[src/rtl/temp_pkg.sv]
// Shared definitions for the multi-channel temperature monitor.
// Holds the state encoding and the default threshold values.
// Optional build macro used elsewhere: LATCH_ALERTA_EN.
package temp_pkg;

   typedef enum logic [1:0] {
      EstNormal = 2'b00,
      EstFrio   = 2'b01,
      EstAlto   = 2'b10,
      EstAlerta = 2'b11
   } estado_temp_t;

   localparam int TEMP_FRIO_DEF = 180;
   localparam int TEMP_ALTO_DEF = 250;
   localparam int HIST_DEF      = 5;
   localparam int N_DEF         = 5;

endpackage

[src/rtl/monitor_temp_canales_if.sv]
// Bundle between the scaling stage / actuator drivers and the monitor.
//   master: drives muestra_valida, temp_in, ack_alerta; observes all results
//   slave : the monitor itself
// Per-channel fields are packed, channel k at [k*width +: width].
interface monitor_temp_canales_if #(
   parameter int unsigned CANALES = 4,
   parameter int unsigned ANCHO   = 11,
   parameter int unsigned CNT_W   = 3
);
   logic [CANALES-1:0]       muestra_valida;
   logic [CANALES*ANCHO-1:0] temp_in;
   logic [CANALES-1:0]       ack_alerta;
   logic [2*CANALES-1:0]     estado_actual;
   logic [CANALES-1:0]       alerta;
   logic [CANALES-1:0]       calefactor;
   logic [CANALES-1:0]       ventilador;
   logic                     alerta_global;
   logic [CNT_W*CANALES-1:0] contador;

   modport master (
      output muestra_valida, temp_in, ack_alerta,
      input  estado_actual, alerta, calefactor, ventilador, alerta_global, contador
   );

   modport slave (
      input  muestra_valida, temp_in, ack_alerta,
      output estado_actual, alerta, calefactor, ventilador, alerta_global, contador
   );
endinterface

[src/rtl/canal_temp_fsm.sv]
// One sensor channel: NORMAL/FRIO/ALTO/ALERTA FSM with saturating persistence
// counter, hysteresis band and heater/fan outputs. All outputs registered.
// Ports: clk, arst (async, active-high), valida (sample strobe), temp (signed
// sample), ack (only with LATCH_ALERTA_EN), estado, alerta, calefactor,
// ventilador, contador.
// Macro LATCH_ALERTA_EN: ALERTA is left only after an ack seen while the last
// valid sample was in band.
module canal_temp_fsm
   import temp_pkg::*;
#(
   parameter int unsigned ANCHO     = 11,
   parameter int          TEMP_FRIO = TEMP_FRIO_DEF,
   parameter int          TEMP_ALTO = TEMP_ALTO_DEF,
   parameter int          HIST      = HIST_DEF,
   parameter int unsigned N         = N_DEF,
   parameter int unsigned CNT_W     = 3
) (
   input  logic                    clk,
   input  logic                    arst,
   input  logic                    valida,
   input  logic signed [ANCHO-1:0] temp,
`ifdef LATCH_ALERTA_EN
   input  logic                    ack,
`endif
   output logic [1:0]              estado,
   output logic                    alerta,
   output logic                    calefactor,
   output logic                    ventilador,
   output logic [CNT_W-1:0]        contador
);

   localparam logic [1:0] ST_NORMAL = EstNormal;
   localparam logic [1:0] ST_FRIO   = EstFrio;
   localparam logic [1:0] ST_ALTO   = EstAlto;
   localparam logic [1:0] ST_ALERTA = EstAlerta;

   localparam logic signed [ANCHO-1:0] UMBRAL_FRIO = ANCHO'(TEMP_FRIO);
   localparam logic signed [ANCHO-1:0] UMBRAL_ALTO = ANCHO'(TEMP_ALTO);
   localparam logic signed [ANCHO-1:0] BANDA_BAJA  = ANCHO'(TEMP_FRIO + HIST);
   localparam logic signed [ANCHO-1:0] BANDA_ALTA  = ANCHO'(TEMP_ALTO - HIST);
   localparam logic [CNT_W-1:0]        CNT_MAX     = {CNT_W{1'b1}};
   localparam logic [CNT_W-1:0]        CNT_UNO     = CNT_W'(1);
   localparam logic [CNT_W-1:0]        N_CNT       = CNT_W'(N);
   // A fresh excursion (count 1) already qualifies when N is 1.
   localparam logic                    ALERTA_INMEDIATA = (N <= 1);

   logic [1:0]       st_q, st_d;
   logic [CNT_W-1:0] cnt_q, cnt_d, cnt_inc;
   logic             al_q, al_d, cal_q, cal_d, ven_q, ven_d;
   logic             frio, caliente, en_banda;

   assign frio     = temp < UMBRAL_FRIO;
   assign caliente = temp > UMBRAL_ALTO;
   assign en_banda = (temp >= BANDA_BAJA) && (temp <= BANDA_ALTA);
   assign cnt_inc  = (cnt_q == CNT_MAX) ? CNT_MAX : cnt_q + CNT_UNO;

`ifdef LATCH_ALERTA_EN
   logic banda_q, banda_d;  // last valid sample was in band
`endif

   always_comb begin
      st_d  = st_q;
      cnt_d = cnt_q;
      al_d  = al_q;
      cal_d = cal_q;
      ven_d = ven_q;
`ifdef LATCH_ALERTA_EN
      banda_d = valida ? en_banda : banda_q;
`endif
      if (valida) begin
         case (st_q)
            ST_NORMAL, ST_FRIO, ST_ALTO: begin
               if ((st_q != ST_NORMAL) && en_banda) begin
                  st_d  = ST_NORMAL;
                  cnt_d = '0;
               end else if (frio && (st_q == ST_FRIO)) begin
                  cnt_d = cnt_inc;
                  if (cnt_inc >= N_CNT) begin
                     st_d  = ST_ALERTA;
                     al_d  = 1'b1;
                     cal_d = 1'b1;
                  end
               end else if (caliente && (st_q == ST_ALTO)) begin
                  cnt_d = cnt_inc;
                  if (cnt_inc >= N_CNT) begin
                     st_d  = ST_ALERTA;
                     al_d  = 1'b1;
                     ven_d = 1'b1;
                  end
               end else if (frio || caliente) begin
                  // New excursion or side change: persistence restarts at 1.
                  cnt_d = CNT_UNO;
                  if (ALERTA_INMEDIATA) begin
                     st_d  = ST_ALERTA;
                     al_d  = 1'b1;
                     cal_d = frio;
                     ven_d = caliente;
                  end else begin
                     st_d = frio ? ST_FRIO : ST_ALTO;
                  end
               end else if (st_q == ST_NORMAL) begin
                  cnt_d = '0;
               end
            end
            ST_ALERTA: begin
               al_d = 1'b1;
               if (frio) begin
                  cal_d = 1'b1;
                  ven_d = 1'b0;
                  cnt_d = cnt_inc;
               end else if (caliente) begin
                  cal_d = 1'b0;
                  ven_d = 1'b1;
                  cnt_d = cnt_inc;
               end else if (en_banda) begin
                  cal_d = 1'b0;
                  ven_d = 1'b0;
`ifndef LATCH_ALERTA_EN
                  st_d  = ST_NORMAL;
                  cnt_d = '0;
                  al_d  = 1'b0;
`endif
               end
            end
            default: begin
               st_d  = ST_NORMAL;
               cnt_d = '0;
               al_d  = 1'b0;
               cal_d = 1'b0;
               ven_d = 1'b0;
            end
         endcase
      end
`ifdef LATCH_ALERTA_EN
      if ((st_q == ST_ALERTA) && ack && banda_d) begin
         st_d  = ST_NORMAL;
         cnt_d = '0;
         al_d  = 1'b0;
         cal_d = 1'b0;
         ven_d = 1'b0;
      end
`endif
   end

   always_ff @(posedge clk or posedge arst) begin
      if (arst) begin
         st_q  <= ST_NORMAL;
         cnt_q <= '0;
         al_q  <= 1'b0;
         cal_q <= 1'b0;
         ven_q <= 1'b0;
      end else begin
         st_q  <= st_d;
         cnt_q <= cnt_d;
         al_q  <= al_d;
         cal_q <= cal_d;
         ven_q <= ven_d;
      end
   end

`ifdef LATCH_ALERTA_EN
   always_ff @(posedge clk or posedge arst) begin
      if (arst) banda_q <= 1'b0;
      else      banda_q <= banda_d;
   end
`endif

   assign estado     = st_q;
   assign contador   = cnt_q;
   assign alerta     = al_q;
   assign calefactor = cal_q;
   assign ventilador = ven_q;

endmodule

[src/rtl/monitor_temp_canales.sv]
// Multi-channel temperature monitor: CANALES independent canal_temp_fsm
// instances plus a registered OR of all alerts.
// Ports: clk, arst (async, active-high), bus (monitor_temp_canales_if.slave:
// muestra_valida, temp_in, ack_alerta in; estado_actual, alerta, calefactor,
// ventilador, alerta_global, contador out).
// Macro LATCH_ALERTA_EN: alerts latch until acknowledged via ack_alerta.
module monitor_temp_canales
   import temp_pkg::*;
#(
   parameter int unsigned CANALES   = 4,
   parameter int unsigned ANCHO     = 11,
   parameter int          TEMP_FRIO = TEMP_FRIO_DEF,
   parameter int          TEMP_ALTO = TEMP_ALTO_DEF,
   parameter int          HIST      = HIST_DEF,
   parameter int unsigned N         = N_DEF,
   parameter int unsigned CNT_W     = 3
) (
   input logic                   clk,
   input logic                   arst,
   monitor_temp_canales_if.slave bus
);

   logic [2*CANALES-1:0]     estado_w;
   logic [CANALES-1:0]       alerta_w, cal_w, ven_w;
   logic [CNT_W*CANALES-1:0] cnt_w;
   logic                     global_q;

   for (genvar k = 0; k < CANALES; k++) begin : g_canal
      canal_temp_fsm #(
         .ANCHO     (ANCHO),
         .TEMP_FRIO (TEMP_FRIO),
         .TEMP_ALTO (TEMP_ALTO),
         .HIST      (HIST),
         .N         (N),
         .CNT_W     (CNT_W)
      ) u_canal (
         .clk        (clk),
         .arst       (arst),
         .valida     (bus.muestra_valida[k]),
         .temp       (bus.temp_in[k*ANCHO +: ANCHO]),
`ifdef LATCH_ALERTA_EN
         .ack        (bus.ack_alerta[k]),
`endif
         .estado     (estado_w[2*k +: 2]),
         .alerta     (alerta_w[k]),
         .calefactor (cal_w[k]),
         .ventilador (ven_w[k]),
         .contador   (cnt_w[k*CNT_W +: CNT_W])
      );
   end

   always_ff @(posedge clk or posedge arst) begin
      if (arst) global_q <= 1'b0;
      else      global_q <= |alerta_w;
   end

   assign bus.estado_actual = estado_w;
   assign bus.alerta        = alerta_w;
   assign bus.calefactor    = cal_w;
   assign bus.ventilador    = ven_w;
   assign bus.contador      = cnt_w;
   assign bus.alerta_global = global_q;

endmodule

[src/flat_wrapper.sv]
// flat-port wrapper written by rule: the top's interface ports become plain ports
module monitor_temp_canales_flat import temp_pkg::*;
#(
   parameter int unsigned CANALES   = 4,
   parameter int unsigned ANCHO     = 11,
   parameter int          TEMP_FRIO = TEMP_FRIO_DEF,
   parameter int          TEMP_ALTO = TEMP_ALTO_DEF,
   parameter int          HIST      = HIST_DEF,
   parameter int unsigned N         = N_DEF,
   parameter int unsigned CNT_W     = 3
)
  (clk, arst, bus_muestra_valida, bus_temp_in, bus_ack_alerta, bus_estado_actual, bus_alerta, bus_calefactor, bus_ventilador, bus_alerta_global, bus_contador);
  monitor_temp_canales_if #(.CANALES(CANALES), .ANCHO(ANCHO), .CNT_W(CNT_W)) bus_i ();
  input logic clk;
  input logic arst;
  input wire logic [$bits(bus_i.muestra_valida)-1:0] bus_muestra_valida;
  input wire logic [$bits(bus_i.temp_in)-1:0] bus_temp_in;
  input wire logic [$bits(bus_i.ack_alerta)-1:0] bus_ack_alerta;
  output wire logic [$bits(bus_i.estado_actual)-1:0] bus_estado_actual;
  output wire logic [$bits(bus_i.alerta)-1:0] bus_alerta;
  output wire logic [$bits(bus_i.calefactor)-1:0] bus_calefactor;
  output wire logic [$bits(bus_i.ventilador)-1:0] bus_ventilador;
  output wire logic [$bits(bus_i.alerta_global)-1:0] bus_alerta_global;
  output wire logic [$bits(bus_i.contador)-1:0] bus_contador;
  assign bus_i.muestra_valida = bus_muestra_valida;
  assign bus_i.temp_in = bus_temp_in;
  assign bus_i.ack_alerta = bus_ack_alerta;
  assign bus_estado_actual = bus_i.estado_actual;
  assign bus_alerta = bus_i.alerta;
  assign bus_calefactor = bus_i.calefactor;
  assign bus_ventilador = bus_i.ventilador;
  assign bus_alerta_global = bus_i.alerta_global;
  assign bus_contador = bus_i.contador;
  monitor_temp_canales #(.CANALES(CANALES), .ANCHO(ANCHO), .TEMP_FRIO(TEMP_FRIO), .TEMP_ALTO(TEMP_ALTO), .HIST(HIST), .N(N), .CNT_W(CNT_W)) u_core (.clk(clk), .arst(arst), .bus(bus_i));
endmodule
[config.mk]
export PLATFORM = ihp-sg13g2
export DESIGN_NAME = monitor_temp_canales_flat
export DESIGN_NICKNAME = d
export VERILOG_FILES = /design/src/rtl/temp_pkg.sv /design/src/rtl/monitor_temp_canales_if.sv /design/src/rtl/canal_temp_fsm.sv /design/src/rtl/monitor_temp_canales.sv /design/src/flat_wrapper.sv
export SDC_FILE = /design/constraint.sdc
export NUM_CORES = 1
export LEC_CHECK = 0
export BUFFER_PORTS_ARGS = -buffer_cell sg13g2_buf_2
export CORE_MARGIN = 20
export CORE_UTILIZATION = 35
export CTS_CLUSTER_SIZE = 7
export DETAILED_ROUTE_END_ITERATION = 8
export PLACE_DENSITY = 0.68
export SYNTH_ARGS = -nofsm -noshare
export SYNTH_HDL_FRONTEND = slang
export SYNTH_SLANG_ARGS = --single-unit
[constraint.sdc]
create_clock -name clk -period 1.6 [get_ports clk]
set_input_delay 0.16 -clock clk [delete_from_list [all_inputs] [get_ports clk]]
set_output_delay 0.16 -clock clk [all_outputs]
set_load 0.01 [all_outputs]
==> flow_summary_export.csv, run 1 <==
group,metric,value,unit
routing,ant_nets,0,
synthesis,syn_avg_cell_area,13.0,sq um
pwr,combPwrFrac,34.4,%
timing,maxSlewHeadroom,88.9,%
clock_tree,cts_tree,"built",
clock_tree,cts_hold_buf,0,
worst_setup_path,crit_end,"u_core.g_canal[2].u_canal.estado[0]",
worst_setup_path,cp.required,1.70,ns
routing,drcViolationCount,0,
worst_setup_path,r2r-end,"u_core.g_canal[2].u_canal.estado[0]",
global_routing,antenna_found_initial,0,
floorplan,initial_core_util,36.3,%
pwr,switching_share,32.0,%
floorplan,chipHeight,154,um
worst_setup_path,cp.arrival,1.37,ns
floorplan,ios,87,
routing,metal4_length,203,um
worst_setup_path,critPathLaunchType,"flop",
status,status,"finished, final reports clean",
synthesis,yosysTopAreaCell,"dfrbpq_1",
timing,hold_viol_final,0,
pwr,switchingPower,0.00108,W
pwr,p_leak,459,nW
synthesis,synthCells,348,
placement,dp_hpwl,8590,um
global_routing,grt_usage,5.85,%
final_layout,area_delta_synth_final,19.1,%
clock_tree,ctsResizeCount,0,
timing,setup_tns,0,ns
synthesis,ys_seq_area_share,35.9,%
global_routing,gr-total-overflow,0,
worst_hold_path,min_path_type,"in -> reg",
timing,fmax,0.791,GHz
final_layout,n_antenna_cell,0,
worst_setup_path,worstSetupEndpointType,"flop",
worst_setup_path,cpPeakStageDelay,0.27,ns
timing,finalCritPeriodShare,79.1,%
timing,setup_viol,0,
synthesis,syn-num-nets,402,
routing,wl_metal2,5680,um
clock_tree,cts_setup_buffers,0,
clock_tree,cts.htree.levels,3,
routing,drtIter0Drc,220,
synthesis,synth.ff_latch_count,33,
global_routing,grt_max_degree,9,
pwr,clock_power_share,12.3,%
routing,vias,2710,
pwr,vdd_ir_drop_max,8.17,mV
clock_tree,numCtsBuffers,9,
global_routing,first_global_vias,2712,
clock_tree,clock_sinks,33,
synthesis,syn-cell-area,4510,sq um
synthesis,yosysWarnings,1,
synthesis,synth.area.top_cells,"dfrbpq_1 36%, a21oi_1 9.3%, o21ai_1 7.2%",
global_routing,grt_first_pass_wirelength,16100,um
floorplan,core_area,12400,sq um
clock_tree,clk_latency,0.22,ns
floorplan,die_w,154,um
timing,finClkSkew,0.00434,ns
pwr,internal_power,0.00230,W
clock_tree,ctsLongestPathBuffers,2,
floorplan,dieArea,23600,sq um
worst_setup_path,worstSetupPathType,"reg -> reg",
routing,wl_metal3,4310,um
timing,drv_fanout,0,
worst_setup_path,crit_chain,"or2_1 > and4_1 > o21ai_1 > a221oi_1 > nor2b_1 > mux2_1",
floorplan,row_count,29,
placement,numPortBuffers,82,
pwr,total_power,0.00338,W
routing,via_per_inst,6.17,
worst_setup_path,rr_worst_depth,6,
pwr,p_per_area,630,nW/um^2
final_layout,mostFrequentLayoutCells,"82 x buf_2, 46 x a21oi_1, 39 x inv_1",
routing,top_layer,"Metal4",
job,maxCapViolations,0,
worst_setup_path,crit_fanout,8,
synthesis,synth.distinct_cells,26,
final_layout,nets,488,
timing,finalCriticalPeriod,1.26,ns
final_layout,final_common_cell,"buf_2",
worst_setup_path,startpoint,"u_core.g_canal[2].u_canal.estado[0]",
final_layout,drive_gt1_share,21.2,%
pwr,seqPwrFrac,53.3,%
clock_tree,cts.root.buffer_cell,"buf_4",
final_layout,n_fill_cell,805,
routing,drt_pass1_iterations,4,
clock_tree,cts.reportedPaths.clkPinSlew,0.04,ns
synthesis,yosysTopAreaCellShare,35.9,%
routing,drt_wl_total,10200,um
timing,rsz0062_at_grt,"false",
worst_setup_path,crit-reg2reg-launch,"u_core.g_canal[2].u_canal.estado[0]",
routing,wl_per_cell,23.2,um
placement,gp_congestion,0.516,
worst_setup_path,crit_path_top_delay_cell,"dfrbpq_1",
worst_setup_path,r2r_slack,0.34,ns
floorplan,taps,0,
timing,slew_viol_final,0,
timing,worstMarginPinSlew,0.279,ns
## cell families (layout without fill, tap and decap cells)
family	after synthesis	count (layout)	share of synthesized area, %
simple gates	143	143	29.5
compound gates	121	121	27.2
buf+inv	49	140	6.60
flops	33	33	35.9
mux	2	2	0.805
## state kept, by name, summed over array words and instances, names as in the netlist
signal                             flops
u_core.g_canal.u_canal.ventilador      4
u_core.bus.alerta_global               1
u_core.g_canal.u_canal.contador       12
u_core.g_canal.u_canal.estado          8
u_core.g_canal.u_canal.alerta          4
u_core.g_canal.u_canal.calefactor      4
## routing by layer
| layer | track usage [%] | up-vias |
|---|---|---|
| Metal5 | 0 | - |
| Metal4 | 0.0777 | 0 |
| Metal3 | 8.85 | 52 |
| Metal2 | 15.3 | 1220 |
| Metal1 | - | 1438 |
## worst max-delay path, delay by kind of cell (launching register included)
| family | cells | cell delay, ns |
|---|---|---|
| AND/OR/NAND/NOR | 3 | 0.47 |
| flip-flops | 1 | 0.27 |
| AO/OA/AOI/OAI | 2 | 0.31 |
| multiplexers | 1 | 0.10 |
## cell type report
cell class	count	area (sq um)	share of cell area, %
inverter	32	174	3.24
clock inverter	7	38.1	0.709
clock buffer	9	131	2.43
sequential	33	1620	30.1
timing repair buffer	92	816	15.2
multi-input combinational	266	2590	48.3
## power groups by stage
stage	Clock [W]	Sequential, W	Combinational, W
3_5_place_dp	0	0.00182	0.00117
6_report	0.000416	0.00180	0.00116
2_1_floorplan	0	0.00179	0.000703
4_1_cts	0.000433	0.00181	0.00117
5_1_grt	0.000467	0.00184	0.00131
3_3_place_gp	0	0.00182	0.00115
## cell usage after synthesis
| master | count |
|---|---|
| nand4_1 | 4 |
| a21oi_1 | 46 |
| nor2b_1 | 4 |
| inv_1 | 32 |
| nor4_1 | 5 |
| or4_1 | 2 |
| or2_1 | 8 |
| nand3_1 | 22 |
| nand3b_1 | 6 |
| and4_1 | 2 |
| a21o_1 | 21 |
| mux2_1 | 2 |
| nand2b_1 | 11 |
| o21ai_1 | 36 |
| and3_2 | 1 |
| or3_1 | 9 |
| a22oi_1 | 12 |
| and2_1 | 14 |
| and3_1 | 2 |
| nand2_1 | 21 |
| a21oi_2 | 1 |
| buf_1 | 17 |
| a221oi_1 | 5 |
| nor3_1 | 14 |
| nor2_1 | 18 |
| dfrbpq_1 | 33 |
## per-stage QoR
stage                     instances  setup WS [ns]  hold WS [ns]  utilization [%]  area [sq um]
after floorplan                 348          0.456         0.267                -          4510
after global placement          423          0.288         0.292             41.9          5200
after detailed placement        423          0.241         0.295             41.9          5200
after CTS                       439          0.343         0.144             43.2          5370
after global routing            439          0.209         0.145             43.2          5370
final                           439          0.335         0.157             43.2          5370
## how the worst min path moves through the flow
stage	to	depth (start not counted)	startpoint
final	u_core.g_canal[1].u_canal.estado[1]	3	bus_muestra_valida[1]
after global routing	u_core.g_canal[1].u_canal.estado[1]	3	bus_muestra_valida[1]
after detailed placement	u_core.g_canal[0].u_canal.ventilador	2	u_core.g_canal[0].u_canal.ventilador
after CTS	u_core.g_canal[1].u_canal.estado[1]	3	bus_muestra_valida[1]
after floorplan	u_core.g_canal[3].u_canal.calefactor	2	u_core.g_canal[3].u_canal.calefactor
after global placement	u_core.g_canal[0].u_canal.ventilador	2	u_core.g_canal[0].u_canal.ventilador
(Power assumes the default switching activity.)
==> inputs of run 2 (changes only) <==
Settings changed: PLACE_DENSITY 0.68 to 0.71.
Clock period 1.6 ns to 1.1 ns, I/O delays scaled along.
==> flow_summary_export.csv, run 2 (synthesized netlist as in run 1, its figures left out) <==
group,metric,value,unit
worst_setup_path,cp.arrival,1.16,ns
global_routing,antenna_found_initial,0,
final_layout,n_fill_cell,785,
routing,wl_metal3,4390,um
clock_tree,clock_sinks,33,
timing,fmax,0.944,GHz
routing,metal4_length,316,um
clock_tree,cts.root.buffer_cell,"buf_4",
pwr,total_power,0.00505,W
timing,finalWorstSetupSlack,0.0412,ns
routing,wl_metal2,5920,um
routing,drcViolationCount,0,
timing,drv_fanout,0,
timing,setup_tns,0,ns
final_layout,ff_latch_area,1620,sq um
worst_setup_path,crit_fanout,4,
floorplan,core_area,12400,sq um
worst_setup_path,cp.required,1.20,ns
pwr,p_leak,440,nW
clock_tree,numCtsBuffers,9,
final_layout,final_common_cell,"buf_2",
pwr,p_per_area,875,nW/um^2
final_layout,final_util,46.5,%
final_layout,drive_gt1_share,20.8,%
worst_setup_path,crit_chain,"or2_1 > and4_1 > o21ai_1 > a221oi_1 > buf_2 > nor2b_2 > mux2_1",
worst_setup_path,worstSetupEndpointType,"flop",
timing,worstMarginPinSlew,0.240,ns
floorplan,dieArea,23600,sq um
global_routing,grt_first_pass_wirelength,17200,um
final_layout,largest_reg_flops,12,
final_layout,area_delta_synth_final,28.0,%
job,maxCapViolations,0,
placement,numPortBuffers,82,
placement,pre_cts_slack,-0.110,ns
timing,finalCriticalPeriod,1.06,ns
final_layout,multi_input_area,2600,sq um
placement,gp_congestion,0.536,
clock_tree,cts_tree,"built",
timing,maxSlewHeadroom,90.4,%
routing,ant_nets,0,
floorplan,die_w,154,um
placement,dp_hpwl,9000,um
routing,wl_per_cell,21.6,um
pwr,vdd_ir_drop_max,8.04,mV
floorplan,row_count,29,
routing,drtIter0Drc,183,
global_routing,grt_max_degree,9,
timing,hold_viol_final,0,
routing,drt_pass1_iterations,4,
clock_tree,ctsLongestPathBuffers,2,
worst_setup_path,cpPeakStageDelay,0.19,ns
timing,setup_viol,0,
floorplan,chipHeight,154,um
global_routing,first_global_vias,2906,
timing,slew_viol_final,0,
final_layout,n_antenna_cell,0,
clock_tree,cts.htree.levels,3,
floorplan,taps,0,
timing,finClkSkew,0.00667,ns
clock_tree,cts.reportedPaths.clkPinSlew,0.04,ns
clock_tree,clk_latency,0.22,ns
final_layout,mostFrequentLayoutCells,"86 x buf_2, 57 x buf_1, 46 x a21oi_1",
timing,rsz0062_at_grt,"true",
status,status,"finished, final reports clean",
worst_setup_path,crit_path_top_delay_cell,"dfrbpq_2",
worst_setup_path,critPathLaunchType,"flop",
routing,drt_wl_total,10600,um
global_routing,gr-total-overflow,0,
floorplan,initial_core_util,36.3,%
clock_tree,cts_hold_buf,0,
timing,finalCritPeriodShare,96.3,%
routing,vias,2898,
worst_hold_path,min_path_type,"in -> reg",
final_layout,nets,540,
global_routing,grt_usage,6.20,%
floorplan,ios,87,
worst_setup_path,worstSetupPathType,"reg -> reg",
routing,via_per_inst,5.90,
run 2: worst paths after layout:
path | slack [ns] | cells past startpoint | end | startpoint
worst min register to register | 0.30 | 2 | u_core.g_canal[0].u_canal.alerta | u_core.g_canal[0].u_canal.alerta
worst max register to register | 0.04 | 7 | u_core.g_canal[2].u_canal.estado[0] | u_core.g_canal[2].u_canal.estado[0]
min in group asynchronous | 0.21 | 2 | u_core.g_canal[3].u_canal.estado[0] | arst
worst min-delay path | 0.12 | 3 | u_core.g_canal[1].u_canal.estado[1] | bus_muestra_valida[1]
max in group asynchronous | 0.60 | 3 | u_core.g_canal[1].u_canal.calefactor | arst
worst max-delay path | 0.04 | 7 | u_core.g_canal[2].u_canal.estado[0] | u_core.g_canal[2].u_canal.estado[0]
run 2: what timing repair did:
action / CTS / global route
pin swaps: 1 / 5
resized for setup: 0 / 3
setup endpoints to repair: 1 / 6
setup buffers: 0 / 1
run 2: power by group:
part	switching, W	internal [W]
Sequential	0.000316	0.00228
Combinational	0.00101	0.000838
Clock	0.000293	0.000318
run 2: metal layers:
metal   vias to the layer above  GRT usage (%)  share of wire [%]
Metal1                     1544              -                  -
Metal2                     1277           16.6                 56
Metal3                       75           9.13                 41
Metal4                        2              0                3.0
Metal5                        -              0              0.038
run 2: per-stage QoR:
step | hold WS, ns | cell area (sq um) | instances
detailed placement | 0.293 | 5590 | 474
CTS | 0.110 | 5760 | 490
global route | 0.114 | 5770 | 491
global placement | 0.286 | 5590 | 474
finish | 0.118 | 5770 | 491
floorplan | 0.227 | 4510 | 348
run 2: worst max-delay path, delay by kind of cell, from the launching register on:
| kind | cells | cell delay, ns |
|---|---|---|
| compound gates | 2 | 0.21 |
| buf+inv | 1 | 0.13 |
| flops | 1 | 0.19 |
| mux | 1 | 0.09 |
| simple gates | 3 | 0.33 |
run 2: layout make-up:
cell class                 instances  share of cell area, %
sequential                        33                   28.1
clock inverter                     7                  0.660
inverter                          32                   3.02
clock buffer                       9                   2.26
multi-input combinational        266                   45.0
timing repair buffer             144                   20.9
==> inputs of run 3 (changes only) <==
Settings changed: PLACE_DENSITY 0.71 to 0.7, SYNTH_HIERARCHICAL set to 1.
==> flow_summary_export.csv, run 3 <==
group,metric,value,unit
worst_setup_path,crit_path_top_delay_cell,"dfrbpq_1",
global_routing,antenna_found_initial,0,
synthesis,synth_most_common_cell,"o21ai_1",
pwr,p_leak,450,nW
placement,gp_congestion,0.535,
synthesis,synth_top_flop_cell,"dfrbpq_1",
synthesis,yosysWarnings,8,
floorplan,initial_core_util,36.6,%
routing,wl_per_cell,22.9,um
timing,hold_ws,0.0807,ns
clock_tree,ctsLongestPathBuffers,2,
timing,worstMarginPinSlew,0.320,ns
worst_setup_path,worstSetupPathType,"reg -> reg",
final_layout,largest_reg_flops,12,
global_routing,gr-total-overflow,0,
clock_tree,clock_sinks,33,
global_routing,grt_max_degree,9,
pwr,clock_power_share,13.1,%
final_layout,nets,525,
timing,finalCriticalPeriod,1.01,ns
job,maxCapViolations,0,
final_layout,final_common_cell,"buf_2",
synthesis,synthCells,354,
worst_setup_path,cp.arrival,1.11,ns
floorplan,die_w,155,um
floorplan,chipHeight,155,um
routing,wl_metal2,5750,um
worst_setup_path,r2r_slack,0.09,ns
clock_tree,cts.htree.levels,3,
pwr,seqPwrFrac,51.1,%
final_layout,area_delta_synth_final,22.9,%
floorplan,row_count,29,
clock_tree,cts.root.buffer_cell,"buf_4",
final_layout,n_antenna_cell,0,
final_layout,drive_gt1_share,23.5,%
routing,drcViolationCount,0,
final_layout,mostFrequentLayoutCells,"83 x buf_2, 48 x o21ai_1, 41 x a21oi_1",
synthesis,syn-num-nets,408,
synthesis,ys_seq_area_share,35.2,%
timing,setup_viol,0,
worst_setup_path,crit_fanout,4,
timing,finalWorstSetupSlack,0.0902,ns
timing,finClkSkew,0.00453,ns
routing,drt_pass1_iterations,4,
floorplan,ios,87,
placement,numPortBuffers,82,
worst_setup_path,worstSetupEndpointType,"flop",
floorplan,dieArea,23900,sq um
timing,finalCritPeriodShare,91.8,%
timing,maxSlewHeadroom,87.2,%
worst_setup_path,crit_chain,"nor3_1 > a221oi_1 > nand2_1 > o21ai_1 > buf_1 > nand2_1 > a22oi_1",
synthesis,yosysTopAreaCell,"dfrbpq_1",
final_layout,n_fill_cell,815,
floorplan,taps,0,
pwr,internal_power,0.00330,W
pwr,combPwrFrac,35.8,%
synthesis,synth.distinct_cells,30,
synthesis,syn-cell-area,4590,sq um
routing,wl_metal3,4880,um
status,status,"finished, final reports clean",
worst_setup_path,critPathLaunchType,"flop",
synthesis,syn_avg_cell_area,13.0,sq um
floorplan,core_area,12500,sq um
routing,top_layer,"Metal4",
synthesis,synthTopCellsByCount,"48 x o21ai_1, 41 x a21oi_1, 35 x nand2_1",
routing,ant_nets,0,
pwr,switching_share,32.8,%
timing,hold_viol_final,0,
worst_setup_path,cpPeakStageDelay,0.21,ns
routing,metal4_length,274,um
synthesis,yosysTopAreaCellShare,35.2,%
worst_setup_path,crit_top_cell,"nand2_1",
routing,drt_wl_total,10900,um
routing,drtIter0Drc,199,
clock_tree,cts.reportedPaths.clkPinSlew,0.04,ns
timing,fmax,0.990,GHz
placement,pre_cts_slack,-0.0119,ns
worst_setup_path,crit_family,"compound AO/OA/AOI/OAI gates",
worst_setup_path,cp.required,1.20,ns
global_routing,grt_usage,6.13,%
worst_setup_path,crit_buf_inv,1,
pwr,p_per_area,870,nW/um^2
timing,drv_fanout,0,
global_routing,grt_first_pass_wirelength,17000,um
routing,via_per_inst,6.12,
clock_tree,numCtsBuffers,9,
synthesis,synth.ff_latch_count,33,
worst_hold_path,min_path_type,"in -> reg",
global_routing,first_global_vias,2828,
timing,slew_viol_final,0,
routing,vias,2915,
clock_tree,clk_latency,0.22,ns
pwr,switchingPower,0.00161,W
clock_tree,cts_tree,"built",
placement,dp_hpwl,8840,um
synthesis,synth.area.top_cells,"dfrbpq_1 35%, o21ai_1 9.5%, a21oi_1 8.1%",
pwr,vdd_ir_drop_max,15.5,mV
-- run 3: final timing paths --
kind                                                 startpoint                               endpoint  cells after the start
max                         u_core/g_canal[0].u_canal/estado[0]  u_core/g_canal[0].u_canal/contador[2]                      7
min                                       bus_muestra_valida[2]    u_core/g_canal[2].u_canal/estado[0]                      2
max in group asynchronous                                  arst  u_core/g_canal[2].u_canal/contador[2]                      2
min reg2reg                u_core/g_canal[2].u_canal/ventilador   u_core/g_canal[2].u_canal/ventilador                      2
min in group asynchronous                                  arst               u_core/bus.alerta_global                      2
max reg2reg                 u_core/g_canal[0].u_canal/estado[0]  u_core/g_canal[0].u_canal/contador[2]                      7
-- run 3: through the flow --
stage	TNS (ns)	instance area (sq um)	cells	utilization, %	power [W]
after floorplan	0	4590	354	-	0.00351
after global placement	-0.00477	5460	459	43.6	0.00425
after detailed placement	-0.0119	5460	459	43.6	0.00428
after CTS	0	5630	475	44.9	0.00494
after global routing	-0.000317	5640	476	45.0	0.00524
final	0	5640	476	45.0	0.00490
-- run 3: final cells by class --
| type | instances | area, sq um | area share, % |
|---|---|---|---|
| sequential | 33 | 1620 | 28.7 |
| inverter | 32 | 174 | 3.09 |
| clock inverter | 7 | 38.1 | 0.676 |
| timing repair buffer | 112 | 963 | 17.1 |
| clock buffer | 9 | 131 | 2.32 |
| multi-input combinational | 283 | 2710 | 48.1 |
-- run 3: worst reg2reg max path, stage by stage, from the launching register on --
cell	delay, ns
dfrbpq_1	0.21
nor3_1	0.07
a221oi_1	0.15
nand2_1	0.08
o21ai_1	0.11
buf_1	0.12
nand2_1	0.05
a22oi_1	0.08
-- run 3: repair_timing --
action                                  in CTS  in global routing
setup buffers                                0                  1
gates resized for setup                      0                  1
hold buffers                                 0                  0
endpoints found under the setup margin       0                  3
-- run 3: cells by family (layout without fill, tap and decap cells) --
| kind of cell | after synthesis | after routing | synth area share [%] |
|---|---|---|---|
| AND/OR/NAND/NOR | 156 | 156 | 31.0 |
| flip-flops | 33 | 33 | 35.2 |
| buffers and inverters | 38 | 160 | 5.66 |
| AO/OA/AOI/OAI | 127 | 127 | 28.1 |
-- run 3: layer usage --
metal,up-vias,global-route usage [%]
Metal5,-,0
Metal4,0,0
Metal3,73,9.94
Metal2,1316,15.2
Metal1,1526,-
-- run 3: power by group through the flow --
stage | Combinational (W) | Clock (W) | Sequential [W]
finish | 0.00175 | 0.000642 | 0.00251
detailed placement | 0.00175 | 0 | 0.00253
global placement | 0.00173 | 0 | 0.00251
CTS | 0.00176 | 0.000667 | 0.00251
floorplan | 0.000962 | 0 | 0.00254
global route | 0.00197 | 0.000705 | 0.00256
